`src/rtl/watch_edit_sequencer.sv`:
```
// Display-mode owner and set-value edit session controller for the watch datapath.
// Preloads time/alarm/day into an edit buffer, applies BCD limits, issues commit strobes.
module watch_edit_sequencer #(
  parameter int unsigned TIMEOUT_CYC = 1000,
  parameter int unsigned BLINK_DIV   = 50
) (
  input  logic       clk,
  input  logic       resetTime,
  input  logic       modeBtn,
  input  logic       setBtn,
  input  logic       nextBtn,
  input  logic       upBtn,
  input  logic [3:0] curHour1,
  input  logic [3:0] curHour0,
  input  logic [3:0] curMin1,
  input  logic [3:0] curMin0,
  input  logic [3:0] almHour1,
  input  logic [3:0] almHour0,
  input  logic [3:0] almMin1,
  input  logic [3:0] almMin0,
  input  logic [2:0] curDay,
  output logic [2:0] mode,
  output logic       setValue,
  output logic [1:0] editField,
  output logic [3:0] edHour1,
  output logic [3:0] edHour0,
  output logic [3:0] edMin1,
  output logic [3:0] edMin0,
  output logic [2:0] edDay,
  output logic       blink,
  output logic       commitWatch,
  output logic       commitAlarm,
  output logic       commitDay
);

  localparam int unsigned TW = $clog2(TIMEOUT_CYC);
  localparam int unsigned BW = (BLINK_DIV > 1) ? $clog2(BLINK_DIV) : 1;
  localparam logic [TW-1:0] TmoMax = TW'(TIMEOUT_CYC - 1);
  localparam logic [BW-1:0] BlkMax = BW'(BLINK_DIV - 1);

  localparam logic [2:0] ModeWatch = 3'd0;
  localparam logic [2:0] ModeStop  = 3'd1;
  localparam logic [2:0] ModeAlarm = 3'd2;
  localparam logic [2:0] ModeDay   = 3'd3;

  typedef enum logic [2:0] {StIdle, StEH1, StEH0, StEM1, StEM0, StEDay} state_e;

  state_e        state_q, state_d;
  logic [2:0]    mode_q, mode_d;
  logic [3:0]    h1_q, h1_d, h0_q, h0_d, m1_q, m1_d, m0_q, m0_d;
  logic [2:0]    day_q, day_d;
  logic          blink_q, blink_d;
  logic [BW-1:0] blk_cnt_q, blk_cnt_d;
  logic [TW-1:0] tmo_q, tmo_d;
  logic          cw_q, cw_d, ca_q, ca_d, cd_q, cd_d;
  logic          any_btn;

  assign any_btn = modeBtn | setBtn | nextBtn | upBtn;

  always_comb begin
    state_d   = state_q;
    mode_d    = mode_q;
    h1_d      = h1_q;
    h0_d      = h0_q;
    m1_d      = m1_q;
    m0_d      = m0_q;
    day_d     = day_q;
    blink_d   = blink_q;
    blk_cnt_d = blk_cnt_q;
    tmo_d     = tmo_q;
    cw_d      = 1'b0;
    ca_d      = 1'b0;
    cd_d      = 1'b0;

    case (state_q)
      StIdle: begin
        blink_d   = 1'b0;
        blk_cnt_d = '0;
        tmo_d     = '0;
        if (setBtn) begin
          unique case (mode_q)
            ModeWatch: begin
              {h1_d, h0_d, m1_d, m0_d} = {curHour1, curHour0, curMin1, curMin0};
              state_d = StEH1;
            end
            ModeAlarm: begin
              {h1_d, h0_d, m1_d, m0_d} = {almHour1, almHour0, almMin1, almMin0};
              state_d = StEH1;
            end
            ModeDay: begin
              day_d   = curDay;
              state_d = StEDay;
            end
            default: ;
          endcase
          if (mode_q != ModeStop) blink_d = 1'b1;
        end else if (!(nextBtn || upBtn) && modeBtn) begin
          mode_d = (mode_q == ModeDay) ? ModeWatch : mode_q + 3'd1;
        end
      end
      default: begin
        if (setBtn) begin
          state_d = StIdle;
          blink_d = 1'b0;
          cw_d    = (mode_q == ModeWatch);
          ca_d    = (mode_q == ModeAlarm);
          cd_d    = (mode_q == ModeDay);
        end else if (any_btn) begin
          // Any pulse, even an ignored one, restarts the blink phase and the timeout.
          tmo_d     = '0;
          blink_d   = 1'b1;
          blk_cnt_d = '0;
          if (nextBtn) begin
            case (state_q)
              StEH1:   state_d = StEH0;
              StEH0:   state_d = StEM1;
              StEM1:   state_d = StEM0;
              StEM0:   state_d = StEH1;
              default: ;
            endcase
          end else if (upBtn) begin
            case (state_q)
              StEH1: begin
                if (h1_q >= 4'd2) begin
                  h1_d = 4'd0;
                end else begin
                  h1_d = h1_q + 4'd1;
                  if (h1_q == 4'd1 && h0_q > 4'd3) h0_d = 4'd3;
                end
              end
              StEH0:   h0_d  = (h0_q >= ((h1_q == 4'd2) ? 4'd3 : 4'd9)) ? 4'd0 : h0_q + 4'd1;
              StEM1:   m1_d  = (m1_q >= 4'd5) ? 4'd0 : m1_q + 4'd1;
              StEM0:   m0_d  = (m0_q >= 4'd9) ? 4'd0 : m0_q + 4'd1;
              StEDay:  day_d = (day_q >= 3'd6) ? 3'd0 : day_q + 3'd1;
              default: ;
            endcase
          end
        end else if (tmo_q == TmoMax) begin
          state_d = StIdle;
          blink_d = 1'b0;
        end else begin
          tmo_d = tmo_q + 1'b1;
          if (blk_cnt_q == BlkMax) begin
            blink_d   = ~blink_q;
            blk_cnt_d = '0;
          end else begin
            blk_cnt_d = blk_cnt_q + 1'b1;
          end
        end
      end
    endcase
  end

  always_ff @(posedge clk) begin
    if (!resetTime) begin
      state_q   <= StIdle;
      mode_q    <= ModeWatch;
      h1_q      <= '0;
      h0_q      <= '0;
      m1_q      <= '0;
      m0_q      <= '0;
      day_q     <= '0;
      blink_q   <= 1'b0;
      blk_cnt_q <= '0;
      tmo_q     <= '0;
      cw_q      <= 1'b0;
      ca_q      <= 1'b0;
      cd_q      <= 1'b0;
    end else begin
      state_q   <= state_d;
      mode_q    <= mode_d;
      h1_q      <= h1_d;
      h0_q      <= h0_d;
      m1_q      <= m1_d;
      m0_q      <= m0_d;
      day_q     <= day_d;
      blink_q   <= blink_d;
      blk_cnt_q <= blk_cnt_d;
      tmo_q     <= tmo_d;
      cw_q      <= cw_d;
      ca_q      <= ca_d;
      cd_q      <= cd_d;
    end
  end

  always_comb begin
    editField = 2'd0;
    case (state_q)
      StEH0:   editField = 2'd1;
      StEM1:   editField = 2'd2;
      StEM0:   editField = 2'd3;
      default: editField = 2'd0;
    endcase
  end

  assign setValue    = (state_q != StIdle);
  assign mode        = mode_q;
  assign edHour1     = h1_q;
  assign edHour0     = h0_q;
  assign edMin1      = m1_q;
  assign edMin0      = m0_q;
  assign edDay       = day_q;
  assign blink       = blink_q;
  assign commitWatch = cw_q;
  assign commitAlarm = ca_q;
  assign commitDay   = cd_q;

endmodule

```
`config.mk`:
```
export PLATFORM = ihp-sg13g2
export DESIGN_NAME = watch_edit_sequencer
export DESIGN_NICKNAME = d
export VERILOG_FILES = /design/src/rtl/watch_edit_sequencer.sv
export SDC_FILE = /design/constraint.sdc
export NUM_CORES = 1
export LEC_CHECK = 0
export BUFFER_PORTS_ARGS = -buffer_cell sg13g2_buf_2
export CAP_MARGIN = 10
export CORE_MARGIN = 35
export CORE_UTILIZATION = 55
export DETAILED_ROUTE_END_ITERATION = 7
export HOLD_SLACK_MARGIN = 0.12
export PLACE_DENSITY = 0.85
export SLEW_MARGIN = 20
export SYNTH_ARGS = -nofsm -noshare
export SYNTH_HDL_FRONTEND = slang
export SYNTH_SLANG_ARGS = --single-unit
```
`constraint.sdc`:
```
create_clock -name clk -period 3.9 [get_ports clk]
set_input_delay 1.17 -clock clk [delete_from_list [all_inputs] [get_ports clk]]
set_output_delay 1.17 -clock clk [all_outputs]
set_load 0.02 [all_outputs]
```
`ihp-sg13g2_excerpts/config.mk`:
```
# Excerpt of ihp-sg13g2/config.mk
# A value set with ?= is a default, which the design's own settings replace.
export DONT_USE_CELLS += \
sg13g2_lgcp_1 \
sg13g2_sighold \
sg13g2_slgcp_1 \
sg13g2_dfrbp_2
export IO_PLACER_V ?= Metal2
export IO_PLACER_H ?= Metal3
export CORE_MARGIN ?= 17.5
export PLACE_DENSITY ?= 0.65
export MIN_ROUTING_LAYER    ?= Metal2
export MAX_ROUTING_LAYER    ?= Metal5
```
`ihp-sg13g2_excerpts/tech.lef`:
```
# Excerpt of ihp-sg13g2/lef/sg13g2_tech.lef
LAYER Metal2
  TYPE ROUTING ;
  DIRECTION VERTICAL ;
  PITCH 0.48 ;
  WIDTH 0.20 ;
END Metal2
LAYER Metal3
  TYPE ROUTING ;
  DIRECTION HORIZONTAL ;
  PITCH 0.42 ;
  WIDTH 0.20 ;
END Metal3
LAYER Metal4
  TYPE ROUTING ;
  DIRECTION VERTICAL ;
  PITCH 0.48 ;
  WIDTH 0.20 ;
END Metal4
LAYER Metal5
  TYPE ROUTING ;
  DIRECTION HORIZONTAL ;
  PITCH 0.42 ;
  WIDTH 0.20 ;
END Metal5
# Excerpt of ihp-sg13g2/lef/sg13g2_stdcell.lef
SITE CoreSite
  CLASS CORE ;
  SIZE 0.48 BY 3.78 ;
END CoreSite
```
`ihp-sg13g2_excerpts/setRC.tcl`:
```
# Excerpt of ihp-sg13g2/setRC.tcl
# Resistance in kohm and capacitance in pF, per um of wire. Final timing uses extracted values instead.
set_layer_rc -layer Metal2 -resistance 2.53519E-03 -capacitance 1.69121E-04
set_layer_rc -layer Metal3 -resistance 1.54329E-03 -capacitance 1.82832E-04
set_layer_rc -layer Metal4 -resistance 6.31424E-04 -capacitance 1.66454E-04
set_layer_rc -layer Metal5 -resistance 6.84051E-04 -capacitance 8.57431E-05
set_wire_rc -signal -resistance 2.07259E-03 -capacitance 1.73072E-04
set_wire_rc -clock -resistance 2.48603E-03 -capacitance 1.44812E-04
```
`ihp-sg13g2_excerpts/cells.lib`:
```
/* Parts of the Liberty data used for synthesis and timing (excerpt, values as in the source).
   Cells: for some kinds of gate, the type with the most instances after synthesis of run 1. Some
   cells of the worst setup path after synthesis of run 1 are included. Some of that path's arcs
   have their delay table, in full. Further tables are examples, with their first few index points
   only. Other cells, attributes and tables are omitted. */
/* ihp-sg13g2/lib/sg13g2_stdcell_typ_1p20V_25C.lib */
library (sg13g2_stdcell_typ_1p20V_25C) {
  delay_model : table_lookup;
  capacitive_load_unit (1,pf);
  leakage_power_unit : "1pW";
  time_unit : "1ns";
  voltage_unit : "1V";
  nom_temperature : 25;
  nom_voltage : 1.2;
  operating_conditions (sg13g2_stdcell_typ_1p20V_25C) {
    process : 1;
    temperature : 25;
    voltage : 1.2;
  }
  power_lut_template (POWER_7x7ds1) {
    variable_1 : input_transition_time;
    variable_2 : total_output_net_capacitance;
  }
  lu_table_template (TIMING_DELAY_7x7ds1) {
    variable_1 : input_net_transition;
    variable_2 : total_output_net_capacitance;
  }
  power_lut_template (passive_POWER_7x1ds1) {
    variable_1 : input_transition_time;
  }
  cell (sg13g2_a21oi_1) {
    area : 9.072;
    cell_leakage_power : 114.477;
    pin (Y) {
      direction : "output";
      function : "!((A1*A2)+B1)";
      max_capacitance : 0.3;
      internal_power () {
        related_pin : "B1";
        rise_power (POWER_7x7ds1) {
          index_1 ("0.0186, 0.0966, 0.174");
          index_2 ("0.001, 0.0234, 0.039");
          values ( \
            "0.00220478, 0.00264468, 0.0026041", \
            "0.00214634, 0.00240001, 0.00244723", \
            "0.00229774, 0.00232475, 0.00238325" \
          );
        }
      }
    }
    pin (A1) {
      direction : "input";
      capacitance : 0.00301392;
    }
    pin (A2) {
      direction : "input";
      capacitance : 0.00304949;
    }
    pin (B1) {
      direction : "input";
      capacitance : 0.00287829;
    }
  }
  cell (sg13g2_buf_4) {
    area : 14.5152;
    pin (X) {
      direction : "output";
      function : "A";
      max_capacitance : 1.2;
      timing () {
        related_pin : "A";
        timing_sense : positive_unate;
        timing_type : combinational;
        cell_fall (TIMING_DELAY_7x7ds1) {
          index_1 ("0.0186, 0.0966, 0.174, 0.3294, 0.6408, 1.263, 2.5074");
          index_2 ("0.001, 0.0936, 0.156, 0.2592, 0.432, 0.72, 1.2");
          values ( \
            "0.0624446, 0.126646, 0.162059, 0.219971, 0.3164, 0.47678, 0.744084", \
            "0.0998451, 0.165055, 0.200625, 0.258456, 0.354944, 0.515315, 0.782426", \
            "0.124525, 0.191821, 0.227359, 0.285247, 0.381483, 0.541902, 0.809068", \
            "0.159644, 0.231784, 0.267445, 0.325087, 0.421314, 0.581694, 0.848629", \
            "0.206049, 0.287523, 0.324136, 0.381138, 0.476863, 0.636349, 0.903047", \
            "0.260422, 0.356317, 0.393672, 0.451581, 0.546171, 0.704788, 0.970741", \
            "0.316414, 0.433542, 0.476436, 0.536923, 0.632485, 0.792146, 1.05667" \
          );
        }
      }
    }
    pin (A) {
      direction : "input";
      capacitance : 0.00370215;
    }
  }
  cell (sg13g2_dfrbpq_1) {
    area : 48.9888;
    cell_leakage_power : 510.516;
    pin (Q) {
      direction : "output";
      function : "IQ";
      max_capacitance : 0.3;
    }
    pin (CLK) {
      direction : "input";
      capacitance : 0.00276968;
      internal_power () {
        rise_power (passive_POWER_7x1ds1) {
          index_1 ("0.0186, 0.0966, 0.174");
          values ( \
            "0.0110468, 0.0106605, 0.0106869" \
          );
        }
      }
    }
    pin (D) {
      direction : "input";
      capacitance : 0.00141962;
    }
    pin (RESET_B) {
      direction : "input";
      capacitance : 0.00508666;
    }
    ff (IQ,IQN) {
      clear : "RESET_B'";
      clocked_on : "CLK";
      next_state : "D";
    }
  }
  cell (sg13g2_nand3_1) {
    area : 9.072;
    cell_leakage_power : 87.1848;
    pin (Y) {
      direction : "output";
      function : "!(A*B*C)";
      max_capacitance : 0.3;
    }
    pin (A) {
      direction : "input";
      capacitance : 0.00287977;
    }
    pin (B) {
      direction : "input";
      capacitance : 0.00300949;
    }
    pin (C) {
      direction : "input";
      capacitance : 0.00297917;
    }
  }
  cell (sg13g2_nor2_1) {
    area : 7.2576;
    cell_leakage_power : 82.9235;
    pin (Y) {
      direction : "output";
      function : "!(A+B)";
      max_capacitance : 0.3;
    }
    pin (A) {
      direction : "input";
      capacitance : 0.00304068;
    }
    pin (B) {
      direction : "input";
      capacitance : 0.00291906;
    }
  }
  cell (sg13g2_nor3_2) {
    area : 16.3296;
    pin (Y) {
      direction : "output";
      function : "!(A+B+C)";
      max_capacitance : 0.6;
      timing () {
        related_pin : "B";
        timing_sense : negative_unate;
        timing_type : combinational;
        cell_rise (TIMING_DELAY_7x7ds1) {
          index_1 ("0.0186, 0.0966, 0.174, 0.3294, 0.6408, 1.263, 2.5074");
          index_2 ("0.001, 0.0468, 0.078, 0.1296, 0.216, 0.36, 0.6");
          values ( \
            "0.0646975, 0.269395, 0.406645, 0.633352, 1.01275, 1.64505, 2.69874", \
            "0.0892436, 0.298488, 0.43628, 0.663492, 1.04352, 1.67575, 2.72967", \
            "0.103805, 0.324675, 0.46273, 0.689967, 1.07028, 1.70316, 2.75697", \
            "0.121817, 0.374676, 0.516109, 0.744561, 1.12484, 1.75806, 2.81241", \
            "0.144463, 0.459076, 0.61494, 0.853322, 1.23753, 1.87139, 2.92623", \
            "0.178861, 0.584793, 0.771326, 1.04058, 1.44919, 2.09473, 3.1501", \
            "0.233236, 0.762208, 1.00207, 1.33103, 1.8054, 2.50736, 3.5984" \
          );
        }
      }
    }
    pin (A) {
      direction : "input";
      capacitance : 0.00575969;
    }
    pin (B) {
      direction : "input";
      capacitance : 0.0057518;
    }
    pin (C) {
      direction : "input";
      capacitance : 0.00557185;
    }
  }
  cell (sg13g2_o21ai_1) {
    area : 9.072;
    cell_leakage_power : 126.64;
    pin (Y) {
      direction : "output";
      function : "!((A1+A2)*B1)";
      max_capacitance : 0.3;
    }
    pin (A1) {
      direction : "input";
      capacitance : 0.00337155;
    }
    pin (A2) {
      direction : "input";
      capacitance : 0.0033406;
    }
    pin (B1) {
      direction : "input";
      capacitance : 0.00320963;
    }
  }
}
```
-- Word-level counts from Yosys, hierarchy flattened
Index checks and enable logic that the tools add are counted.
- bitwise operators: 6
- add/subtract/negate cells: 8
- order comparisons: 6
- reductions and logical operators: 27
- mux-type cells: 70
- equal/unequal tests: 23
- operator list (kind ; count):
    $mux 4 ; 34
    $mux 3 ; 16
    $pmux 4 s2 ; 5
    $reduce_and 7->1 ; 4
    $mux 10 ; 2
    $mux 6 ; 3
    $add 4x1->4 const B ; 4
    $ne 3x3->1 const B ; 5
    $eq 3x2->1 const B ; 4
    $pmux 3 s4 ; 1
    $reduce_bool 2->1 ; 6
    $add 10x1->10 const B ; 1
    $eq 10x10->1 const B ; 1
    $reduce_and 9->1 ; 1
    $reduce_bool 3->1 ; 3
    $ne 2x2->1 const B ; 4
    $mux 1 ; 7
    $add 3x1->3 const B ; 2
    $add 6x1->6 const B ; 1
    $eq 3x3->1 const B ; 2
    $eq 6x6->1 const B ; 1
    $logic_not 3->1 ; 2
    $ne 6x2->1 const B ; 1
    $pmux 2 s3 ; 1
    23 further kinds ; 29
- flip-flop bits (word level): 45
- output and inout port bits: 29
- input bits: 41
- word-level logic and storage cells: 153

-- Depth between registers and ports, before layout
Gate-level depths: netlist of run 1.
- depth after elaboration: 10
- gate-level depth with buffers: 8
- gate-level depth less buffers: 6

-- Least setup slack after synthesis of run 1
Ideal clock, no wire load.
- path type: in2reg
- start point: input setBtn
- end point: register state_q[2]
- stages: 8
- arrival: 2083 ps
- path buffers: 3
- path slack: 1693 ps
- cell sequence: buf_8 or4_1 buf_4 nor3_2 a221oi_1 buf_4 or4_1 a21oi_2
- longest elaborated chain between the ends: 6
- elaborated cells between the ends (all ways): 11
- RTL lines (what ; RTL line ; RTL):
    start, declared ; 10 ; input logic setBtn,
    branches (longest 6 deep; another with $ne 6x2->1) ; n/a ;
    end signal, assigned ; 156 ; state_q <= StIdle;
    end signal, assigned ; 170 ; state_q <= state_d;
    end, declared ; 48 ; state_e state_q, state_d;
Parallel ways; which one is timed is not known.
A chain may end at the register's enable or synchronous reset.

-- Worst setup path in the final report of run 1
- start point: register state_q[0]
- end point: output setValue
- longest elaborated chain between the ends: 1
- RTL lines (what ; RTL line ; RTL):
    $reduce_bool 3->1 ; 196 ; assign setValue = (state_q != StIdle);
    end, declared ; 23 ; output logic setValue,
Every way passes these cells.

-- The excerpt's cells in the synthesized netlist of run 1
- cells by type (library cell ; count ; total area (µm²)):
    dfrbpq_1 ; 45 ; 2204.5
    a21oi_1 ; 44 ; 399.2
    o21ai_1 ; 41 ; 372.0
    nor2_1 ; 36 ; 261.3
    nand3_1 ; 30 ; 272.2
    buf_4 ; 3 ; 43.5
    nor3_2 ; 2 ; 32.7
    types not in the excerpt (26) ; 212 ; 2186.1
    total ; 413 ; 5771.3

-- Slew, load and delay along the worst setup path after synthesis of run 1
Ideal clock, no wire load.
- path type: in2reg
- arrival at the input port: 1.1700 ns
- arcs (library cell ; timing arc ; transitions ; input transition (ns) ; output load (pF) ; cell delay (ns) ; arrival at the output (ns)):
    buf_8 ; A to X ; fall to fall ; 0.0000 ; 0.0157 ; 0.0593 ; 1.2293
    or4_1 ; A to X ; fall to fall ; 0.0209 ; 0.0036 ; 0.1970 ; 1.4263
    buf_4 ; A to X ; fall to fall ; 0.0438 ; 0.0139 ; 0.0835 ; 1.5098
    nor3_2 ; B to Y ; fall to rise ; 0.0266 ; 0.0122 ; 0.1173 ; 1.6271
    a221oi_1 ; B2 to Y ; rise to fall ; 0.1214 ; 0.0036 ; 0.0986 ; 1.7257
    buf_4 ; A to X ; fall to fall ; 0.0731 ; 0.0159 ; 0.0990 ; 1.8248
    or4_1 ; B to X ; fall to fall ; 0.0290 ; 0.0059 ; 0.2038 ; 2.0285
    a21oi_2 ; A1 to Y ; fall to rise ; 0.0513 ; 0.0014 ; 0.0542 ; 2.0828
- arrival: 2.0828 ns
- data required time: 3.7756 ns
- path slack: 1.6928 ns

==> run_results.csv, run 1 <==
group,metric,value,unit
drt,drtIter0Drc,262,
setup_path,crit_start,"state_q[0]$_SDFFE_PN0P_",
sta,timing.fmax,0.417,GHz
layout,final_area,6720,um2
global_routing,antenna_found_initial,0,
placement,dpl_worst_slack,1500,ps
synth,synth_area_leaders,"dfrbpq_1 (38%), a21oi_1 (6.9%), o21ai_1 (6.4%), nand3_1 (4.7%), nor2_1 (4.5%)",
floorplanning,die_x,172,um
sta,setup_viol,0,
drt,vias_per_cell,6.30,
sta,finalHoldViolCount,0,
sta,fin_crit_sh,61.5,%
worst_hold_path,hold_start,"tmo_q[2]$_SDFFE_PP0P_",
synth,netlist_instances,413,
cts,cts.sinks,45,
cts,post_cts_resized,0,
cts,insertion_delay,240,ps
layout,multi_input_area,3130,um2
drt,first_pass_iters,5,
setup_path,cp-start-kind,"flip-flop",
floorplanning,pin_count,70,
global_routing,grt_pass1_vias,3094,
drt,routed_wl,13700,um
placement,dpl-instance-area,6570,um2
layout,fillers,530,
pwr,power.leakage,234,nW
setup_path,crit_family,"buffers and inverters",
sta,fin_tns_setup,0,ps
synth,synth_cell_types,33,
setup_path,reg2reg_from,"state_q[0]$_SDFFE_PN0P_",
setup_path,critPathArrivalTime,1230,ps
global_routing,grt_pass1_wl,20600,um
sta,period_minus_slack,2400,ps
cts,ctsRootBufferMaster,"buf_4",
setup_path,crit_type,"reg -> out",
synth,yosysTopAreaCell,"dfrbpq_1",
layout,nets,569,
drt,num_vias,3331,
cts,cts_tree,"built",
layout,antenna_cells,0,
floorplanning,die_h,172,um
cts,cts_made_buffers,9,
setup_path,end_kind,"output pin",
synth,synthSimpleGateAreaFrac,28.8,%
synth,synth_area_per_cell,14.0,um2
synth,synth_comb_area_leader,"simple AND/OR/NAND/NOR gates",
global_routing,overflow,0,
placement,io_buffers,69,
floorplanning,tapCellCount,0,
sta,drv_fanout,0,
cts,cts_buffer_depth,2,
global_routing,grt_max_degree,9,
drt,drt-wirelength-per-cell,25.9,um
worst_hold_path,hold_class,"reg -> reg",
floorplanning,initial_utilization,57.4,%
sta,maxSlewViolCount,0,
synth,synth-seq-cells,45,
run,cap_viol_max_count,0,
floorplanning,rows,26,
setup_path,critPathRequiredTime,2730,ps
synth,synth_common_cells,"dfrbpq_1 (45), a21oi_1 (44), o21ai_1 (41)",
synth,synth_area,5770,um2
synth,ys.warnings.count,1,
floorplanning,coreArea,10000,um2
setup_path,cpPeakStageDelay,230,ps
drt,ant_nets,0,
setup_path,cp_slowest_cell,"dfrbpq_1",
synth,synth.area.mux_share,3.46,%
global_routing,grt_usage,6.12,%
setup_path,cp_num_buf_inv,3,
layout,regArea,2200,um2
synth,synth_top_area_share,38.2,%
layout,syn_to_final_growth,16.3,%
placement,gp_congestion,0.560,
synth,synth.most_common_cell,"dfrbpq_1",
pwr,power.density,156,nW/um2
cts,postCtsSetupBuffers,0,
sta,worst_slack,1500,ps
sta,fin_skew,7.10,ps
synth,synth-xor-area-share,2.01,%
synth,synth_compound_area_share,19.9,%
outcome,status,"completed",
pwr,ir_drop,2.26,mV
cts,ctsHoldBuffers,0,
synth,yosysSeqAreaShare,38.2,%
drt,drcViolationCount,0,
sta,rsz0062_at_grt,"false",
layout,drive_above_1_share,15.9,%
cts,h-tree-depth,3,
setup_path,cp_cell_sequence,"buf_1 -> nor3_2 -> inv_1 -> buf_2",
placement,dp_hpwl,11300,um
setup_path,cp_max_fo,8,
synth,synth_flop_cell,"dfrbpq_1",
cts,clk_pin_slew,50,ps
pwr,p_total,0.00105,W
sta,tightest_slew,363,ps
sta,relSlewSlack,85.5,%
floorplanning,die-area,29700,um2
report_power, final:
part	internal [W]	total (W)	switching, W
combinational	0.0000680	0.000181	0.000113
sequential	0.000653	0.000672	0.0000194
clock	0.0000873	0.000196	0.000108
state kept, by name, indices dropped and copies added (netlist names), 3 cells and up:
name and count:
tmo_q 10, edHour1 4, state_q 3, edMin1 4
blk_cnt_q 6, mode 3, edDay 3, edHour0 4
edMin0 4
final timing paths:
kind / endpoint / slack (ps) / cells after the start
worst max-delay path: setValue / 1500 / 4
worst min-delay path: tmo_q[2]$_SDFFE_PP0P_ / 310 / 2
worst max register to register: edMin1[2]$_SDFFE_PN0P_ / 2280 / 8
worst min register to register: tmo_q[2]$_SDFFE_PP0P_ / 310 / 2
worst min-delay path: stages, from the launching register on:
cell      delay (ps)
dfrbpq_1         190
a21oi_1           50
nor3_1            40
per-stage QoR:
step | utilization (%) | instances | hold slack [ps]
6_report | 66.8 | 529 | 307
5_1_grt | 66.8 | 529 | 323
4_1_cts | 66.8 | 529 | 308
3_5_place_dp | 65.4 | 517 | 295
3_3_place_gp | 65.4 | 517 | 287
2_1_floorplan | - | 457 | 273
cell families (layout without fill, tap and decap cells):
logic type      after synthesis  in the layout
simple gates                181            181
flops                        45             45
compound gates              114            114
mux                          11             11
xor+xnor                      8              8
buf+inv                      53            125
other cells                   1             45
layer usage:
metal / track usage (%) / routed length, um / vias to the layer above
Metal1: - / - / 1696
Metal2: 16.3 / 7330 / 1480
Metal3: 8.97 / 5660 / 155
Metal4: 0 / 694 / 0
Metal5: 0 / 0 / -
layout by cell type, fill, tap and decap left out, types with 16 or more instances in the layout:
cell,instances
buf_2,69
dfrbpq_1,45
tiehi,45
a21oi_1,44
o21ai_1,41
nor2_1,36
nand3_1,30
nand2_1,29
buf_1,25
inv_1,22
nor3_1,16
area by class of cell:
type,instances,share of cell area (%)
clock buffer,9,1.95
clock inverter,3,0.243
inverter,19,1.54
multi-input combinational,314,46.6
sequential,45,32.8
tie,45,4.86
timing repair buffer,94,12.0
(Power assumes the default switching activity.)
==> inputs of run 2 (changes only) <==
--- a/config.mk
+++ b/config.mk
@@ -5,13 +5,14 @@
 export SDC_FILE = /design/constraint.sdc
 export NUM_CORES = 1
 export LEC_CHECK = 0
+export ABC_AREA = 1
 export BUFFER_PORTS_ARGS = -buffer_cell sg13g2_buf_2
 export CAP_MARGIN = 10
 export CORE_MARGIN = 35
 export CORE_UTILIZATION = 55
 export DETAILED_ROUTE_END_ITERATION = 7
 export HOLD_SLACK_MARGIN = 0.12
-export PLACE_DENSITY = 0.85
+export PLACE_DENSITY = 0.86
 export SLEW_MARGIN = 20
 export SYNTH_ARGS = -nofsm -noshare
 export SYNTH_HDL_FRONTEND = slang
==> constraint.sdc (replaced) <==
create_clock -name clk -period 2.42 [get_ports clk]
set_input_delay 0.726 -clock clk [delete_from_list [all_inputs] [get_ports clk]]
set_output_delay 0.726 -clock clk [all_outputs]
set_load 0.02 [all_outputs]
==> run 2 against run 1 <==
Clock-buffer cell count unchanged; global-route usage decreased by 0.33 points; critical path depth increased by 2; core utilization increased by 2.1 points; synthesized cell count increased by 2.4%; die area decreased by 4.2%; synthesized area decreased by 7.1%; via count decreased by 9.4%; sequential cell count unchanged; worst hold slack got worse by 5.0 ps; critical path type unchanged; largest power group unchanged.
==> run_results.csv, run 2 <==
group,metric,value,unit
sta,drv_fanout,0,
sta,timing.fmax,0.539,GHz
cts,clk_pin_slew,50,ps
cts,post_cts_resized,0,
drt,drtIter0Drc,129,
layout,final_cells,550,
layout,nets,590,
global_routing,use_metal3,8.78,%
global_routing,antenna_found_initial,0,
setup_path,critPathRequiredTime,1690,ps
placement,dpl_worst_slack,479,ps
setup_path,end_kind,"output pin",
layout,syn_to_final_growth,19.6,%
layout,fillers,486,
cts,cts_tree,"built",
outcome,status,"completed",
synth,synth_common_cells,"nand2_1 (75), inv_1 (49), nor2_1 (48)",
sta,finalHoldViolCount,0,
global_routing,grt_pass1_wl,19000,um
global_routing,use_metal4,0.0924,%
sta,period_minus_slack,1850,ps
placement,io_buffers,69,
floorplanning,initial_utilization,57.7,%
global_routing,metal2_usage,14.9,%
global_routing,grt_usage,5.78,%
layout,reg_top3,"tmo_q (10), blk_cnt_q (6)",
drt,drt-wirelength-per-cell,22.8,um
worst_hold_path,hold_start,"tmo_q[7]$_SDFFE_PP0P_",
synth,synth_flop_cell,"dfrbpq_1",
synth,synth_cell_types,30,
placement,dpl-instance-area,6270,um2
global_routing,grt_max_degree,9,
floorplanning,rows,25,
floorplanning,die_x,169,um
layout,final_cell_mix,"nand2_1 (75), buf_2 (69), inv_1 (52)",
cts,postCtsSetupBuffers,0,
sta,fin_crit_sh,76.6,%
drt,vias_per_cell,5.49,
placement,gp_congestion,0.535,
layout,antenna_cells,0,
layout,regArea,2200,um2
synth,synth_area,5360,um2
global_routing,overflow,0,
synth,netlist_instances,423,
setup_path,crit_type,"reg -> out",
synth,synth_area_per_cell,12.7,um2
cts,ctsRootBufferMaster,"buf_4",
drt,num_vias,3017,
floorplanning,die_h,169,um
setup_path,reg2reg_from,"state_q[0]$_SDFFE_PN0P_",
sta,rsz0062_at_grt,"false",
sta,maxSlewViolCount,0,
drt,ant_nets,0,
cts,insertion_delay,230,ps
cts,h-tree-depth,3,
layout,largest_reg_flops,10,
synth,synth_top_area_share,41.1,%
pwr,power.leakage,206,nW
sta,setup_viol,0,
cts,cts_buffer_depth,2,
layout,drive_above_1_share,17.5,%
layout,regMostFlops,"tmo_q",
pwr,power.density,412,nW/um2
setup_path,crit_start,"state_q[2]$_SDFFE_PN0P_",
floorplanning,coreArea,9300,um2
cts,cts.sinks,45,
synth,synth-seq-cells,45,
floorplanning,pin_count,70,
global_routing,top_usage_layer,"Metal2",
drt,routed_wl,12500,um
layout,final_common_cell,"nand2_1",
placement,dp.cells,538,
sta,holdWs,302,ps
sta,tightest_slew,404,ps
pwr,ir_drop,5.39,mV
drt,first_pass_iters,4,
worst_hold_path,hold_class,"reg -> reg",
drt,drcViolationCount,0,
global_routing,grt_pass1_vias,2928,
sta,fin_skew,5.33,ps
placement,dp_hpwl,10300,um
run,cap_viol_max_count,0,
cts,cts_made_buffers,9,
sta,relSlewSlack,83.9,%
setup_path,critPathArrivalTime,1130,ps
sta,worst_slack,566,ps
layout,final_area,6410,um2
synth,yosysSeqAreaShare,41.1,%
layout,multi_input_area,2720,um2
synth,synth.most_common_cell,"nand2_1",
setup_path,cp_max_fo,5,
synth,ys.warnings.count,1,
cts,ctsHoldBuffers,0,
synth,yosysTopAreaCell,"dfrbpq_1",
floorplanning,die-area,28500,um2
setup_path,cp-start-kind,"flip-flop",
floorplanning,tapCellCount,0,
synth,synth_area_leaders,"dfrbpq_1 (41%), nand2_1 (10%), nor2_1 (6.5%), a21oi_1 (6.3%), o21ai_1 (5.8%)",
sta,fin_tns_setup,0,ps
==> run 2: changes by cell type after synthesis, moves of 9 or more <==
cell | before | now
nand2_1 | 29 | 75
inv_1 | 19 | 49
nor2b_1 | 9 | 30
buf_1 | 21 | 7
nor2_1 | 36 | 48
a221oi_1 | 10 | 0
mux2_1 | 11 | 1
nor4_1 | 11 | 1
nand3_1 | 30 | 21
nand4_1 | 10 | 1
==> run 2: critical path, stage by stage, from the launching register on <==
cell and delay, ps:
dfrbpq_1 210, inv_1 110, nand2_1 90, nor2_1 170, inv_1 120, nand2_1 80, buf_2 120
==> run 2: power by group <==
group	switching, W	internal, W
clock network	0.000169	0.000141
registers	0.0000904	0.00119
logic	0.000672	0.000388
total	0.000931	0.00171
==> run 2: per-stage QoR <==
step                      total power, W  util, %
after floorplan                  0.00199        -
after global routing             0.00281     69.0
final                            0.00264     69.0
after CTS                        0.00266     69.0
after global placement           0.00231     67.4
after detailed placement         0.00234     67.4
==> run 2: layer usage <==
metal	vias to the layer above	wire, um
Metal3	100	5260
Metal2	1305	6650
Metal1	1607	-
Metal5	-	44
Metal4	5	577
==> run 2: path summary, 6_finish.rpt <==
path | endpoint | slack, ps | cells after the start
worst max register to register | edMin0[3]$_SDFFE_PN0P_ | 860 | 8
worst max-delay path | editField[0] | 570 | 6
worst min register to register | tmo_q[7]$_SDFFE_PP0P_ | 300 | 2
worst min-delay path | tmo_q[7]$_SDFFE_PP0P_ | 300 | 2
==> run 2: cell type report <==
cell class / count / share of cell area [%]
multi-input combinational: 314 / 42.5
inverter: 53 / 4.67
timing repair buffer: 81 / 11.1
clock inverter: 3 / 0.255
sequential: 45 / 34.4
tie: 45 / 5.09
clock buffer: 9 / 2.04
==> run 2: cells by family (layout without fill, tap and decap cells) <==
family          Yosys count  after routing  synth area share [%]
compound gates           80             80                  13.9
xor+xnor                  2              2                 0.541
buf+inv                  63            146                  7.98
flops                    45             45                  41.1
mux                       1              1                 0.338
other cells               1             45                 0.135
simple gates            231            231                  36.0
==> inputs of run 3 (changes only) <==
==> constraint.sdc (replaced) <==
create_clock -name clk -period 1.9 [get_ports clk]
set_input_delay 0.57 -clock clk [delete_from_list [all_inputs] [get_ports clk]]
set_output_delay 0.57 -clock clk [all_outputs]
set_load 0.02 [all_outputs]
==> run 3 against run 2 <==
Clock skew is 2.0 ps higher; clock power is 29% higher; setup slack worse by 370 ps; worst hold slack worse by 2.5 ps; clock-buffer cell count stayed put; critical endpoint unchanged.
==> run_results.csv, run 3 (synthesized netlist as in run 2, its figures left out) <==
group,metric,value,unit
sta,timing.fmax,0.587,GHz
sta,drv_fanout,0,
cts,cts_buffer_depth,2,
layout,final_cell_mix,"nand2_1 (75), buf_2 (69), inv_1 (52)",
sta,tightest_slew,297,ps
layout,regMostFlops,"tmo_q",
outcome,status,"completed",
layout,reg_top3,"tmo_q (10), blk_cnt_q (6)",
worst_hold_path,hold_class,"reg -> reg",
pwr,power.density,523,nW/um2
placement,gp_congestion,0.534,
drt,drcViolationCount,0,
floorplanning,tapCellCount,0,
sta,finalHoldViolCount,0,
layout,nets,593,
sta,setup_viol,0,
placement,dp.cells,541,
run,cap_viol_max_count,0,
global_routing,grt_max_degree,9,
setup_path,cp_cell_sequence,"inv_1 -> nand2_1 -> nor2_1 -> inv_1 -> nand2_1 -> buf_2",
drt,routed_wl,12300,um
layout,multi_input_area,2720,um2
drt,vias_per_cell,5.47,
placement,io_buffers,69,
cts,ctsHoldBuffers,0,
global_routing,grt_pass1_wl,18400,um
setup_path,critPathArrivalTime,1130,ps
floorplanning,coreArea,9300,um2
pwr,p_sw,0.00118,W
floorplanning,die_h,169,um
cts,clk_pin_slew,50,ps
layout,antenna_cells,0,
layout,regArea,2200,um2
sta,relSlewSlack,88.1,%
global_routing,overflow,0,
sta,fin_crit_sh,89.7,%
pwr,pwr-share-seq,48.4,%
sta,fin_tns_setup,0,ps
floorplanning,rows,25,
layout,final_common_cell,"nand2_1",
layout,fillers,464,
setup_path,cpPeakStageDelay,210,ps
setup_path,end_kind,"output pin",
sta,rsz0062_at_grt,"false",
placement,dp_hpwl,10200,um
floorplanning,initial_utilization,57.7,%
global_routing,antenna_found_initial,0,
setup_path,critPathRequiredTime,1330,ps
cts,ctsRootBufferMaster,"buf_4",
layout,final_cells,553,
floorplanning,pin_count,70,
global_routing,grt_usage,5.60,%
cts,cts_made_buffers,9,
cts,cts_tree,"built",
setup_path,cp-start-kind,"flip-flop",
sta,period_minus_slack,1700,ps
drt,drt-wirelength-per-cell,22.2,um
pwr,ir_drop,9.10,mV
setup_path,cp_max_fo,5,
setup_path,cp_slowest_cell,"dfrbpq_1",
global_routing,grt_pass1_vias,2892,
pwr,p_sw_share,35.0,%
setup_path,crit_type,"reg -> out",
pwr,clkPwrFrac,11.9,%
cts,h-tree-depth,3,
cts,postCtsSetupBuffers,0,
floorplanning,die_x,169,um
drt,ant_nets,0,
cts,post_cts_resized,0,
pwr,combPwrFrac,39.8,%
layout,drive_above_1_share,17.4,%
cts,cts.sinks,45,
layout,syn_to_final_growth,20.0,%
sta,maxSlewViolCount,0,
pwr,p_int,0.00219,W
drt,drtIter0Drc,161,
pwr,power.leakage,211,nW
layout,largest_reg_flops,10,
sta,fin_skew,7.33,ps
cts,insertion_delay,230,ps
drt,first_pass_iters,4,
floorplanning,die-area,28500,um2
drt,num_vias,3024,
## run 3: cell count changes in the layout (fill, tap and decap cells not counted)
cell,delta
buf_1,+3
## run 3: power groups by stage
stage               registers [W]  clock network (W)  logic (W)
floorplan                 0.00169                  0   0.000851
global placement          0.00164                  0    0.00130
detailed placement        0.00165                  0    0.00133
CTS                       0.00163           0.000410    0.00134
global route              0.00164           0.000439    0.00148
finish                    0.00163           0.000399    0.00134
## run 3: per-layer routing
| layer | global-route usage [%] | routed length (um) | part of all wire [%] |
|---|---|---|---|
| Metal2 | 14.4 | 6540 | 53 |
| Metal5 | 0 | 0 | 0 |
| Metal4 | 0.139 | 523 | 4.3 |
| Metal3 | 8.51 | 5190 | 42 |
## run 3: path summary, 6_finish.rpt
path | start | to | slack, ps | cells past startpoint
setup / recovery | state_q[2]$_SDFFE_PN0P_ | editField[0] | 200 | 6
hold / removal | tmo_q[7]$_SDFFE_PP0P_ | tmo_q[7]$_SDFFE_PP0P_ | 300 | 2
setup reg to reg | mode[0]$_SDFFE_PN0P_ | edMin0[2]$_SDFFE_PN0P_ | 450 | 9
hold reg to reg | tmo_q[7]$_SDFFE_PP0P_ | tmo_q[7]$_SDFFE_PP0P_ | 300 | 2
## run 3: critical path, delay by kind of cell (launching register included)
kind          cells  cell delay, ps
simple gates      3             350
buf+inv           3             340
flops             1             210
## run 3: area by class of cell
cell class              count  share of cell area (%)
clock buffers               9                    2.03
clock inverters             3                   0.254
inverters                  53                    4.65
multi-input cells         314                    42.3
flip-flops and latches     45                    34.3
tie cells                  45                    5.07
repair buffers             84                    11.4
## run 3: through the flow
step | setup slack (ps) | instance area [um2] | hold slack, ps | total power (W) | util [%]
final | 196 | 6440 | 299 | 0.00336 | 69.2
after global routing | 96.9 | 6440 | 332 | 0.00356 | 69.2
after floorplan | 417 | 5680 | 265 | 0.00254 | -
after global placement | 246 | 6290 | 281 | 0.00294 | 67.6
after detailed placement | 213 | 6290 | 288 | 0.00298 | 67.6
after CTS | 210 | 6440 | 302 | 0.00338 | 69.2
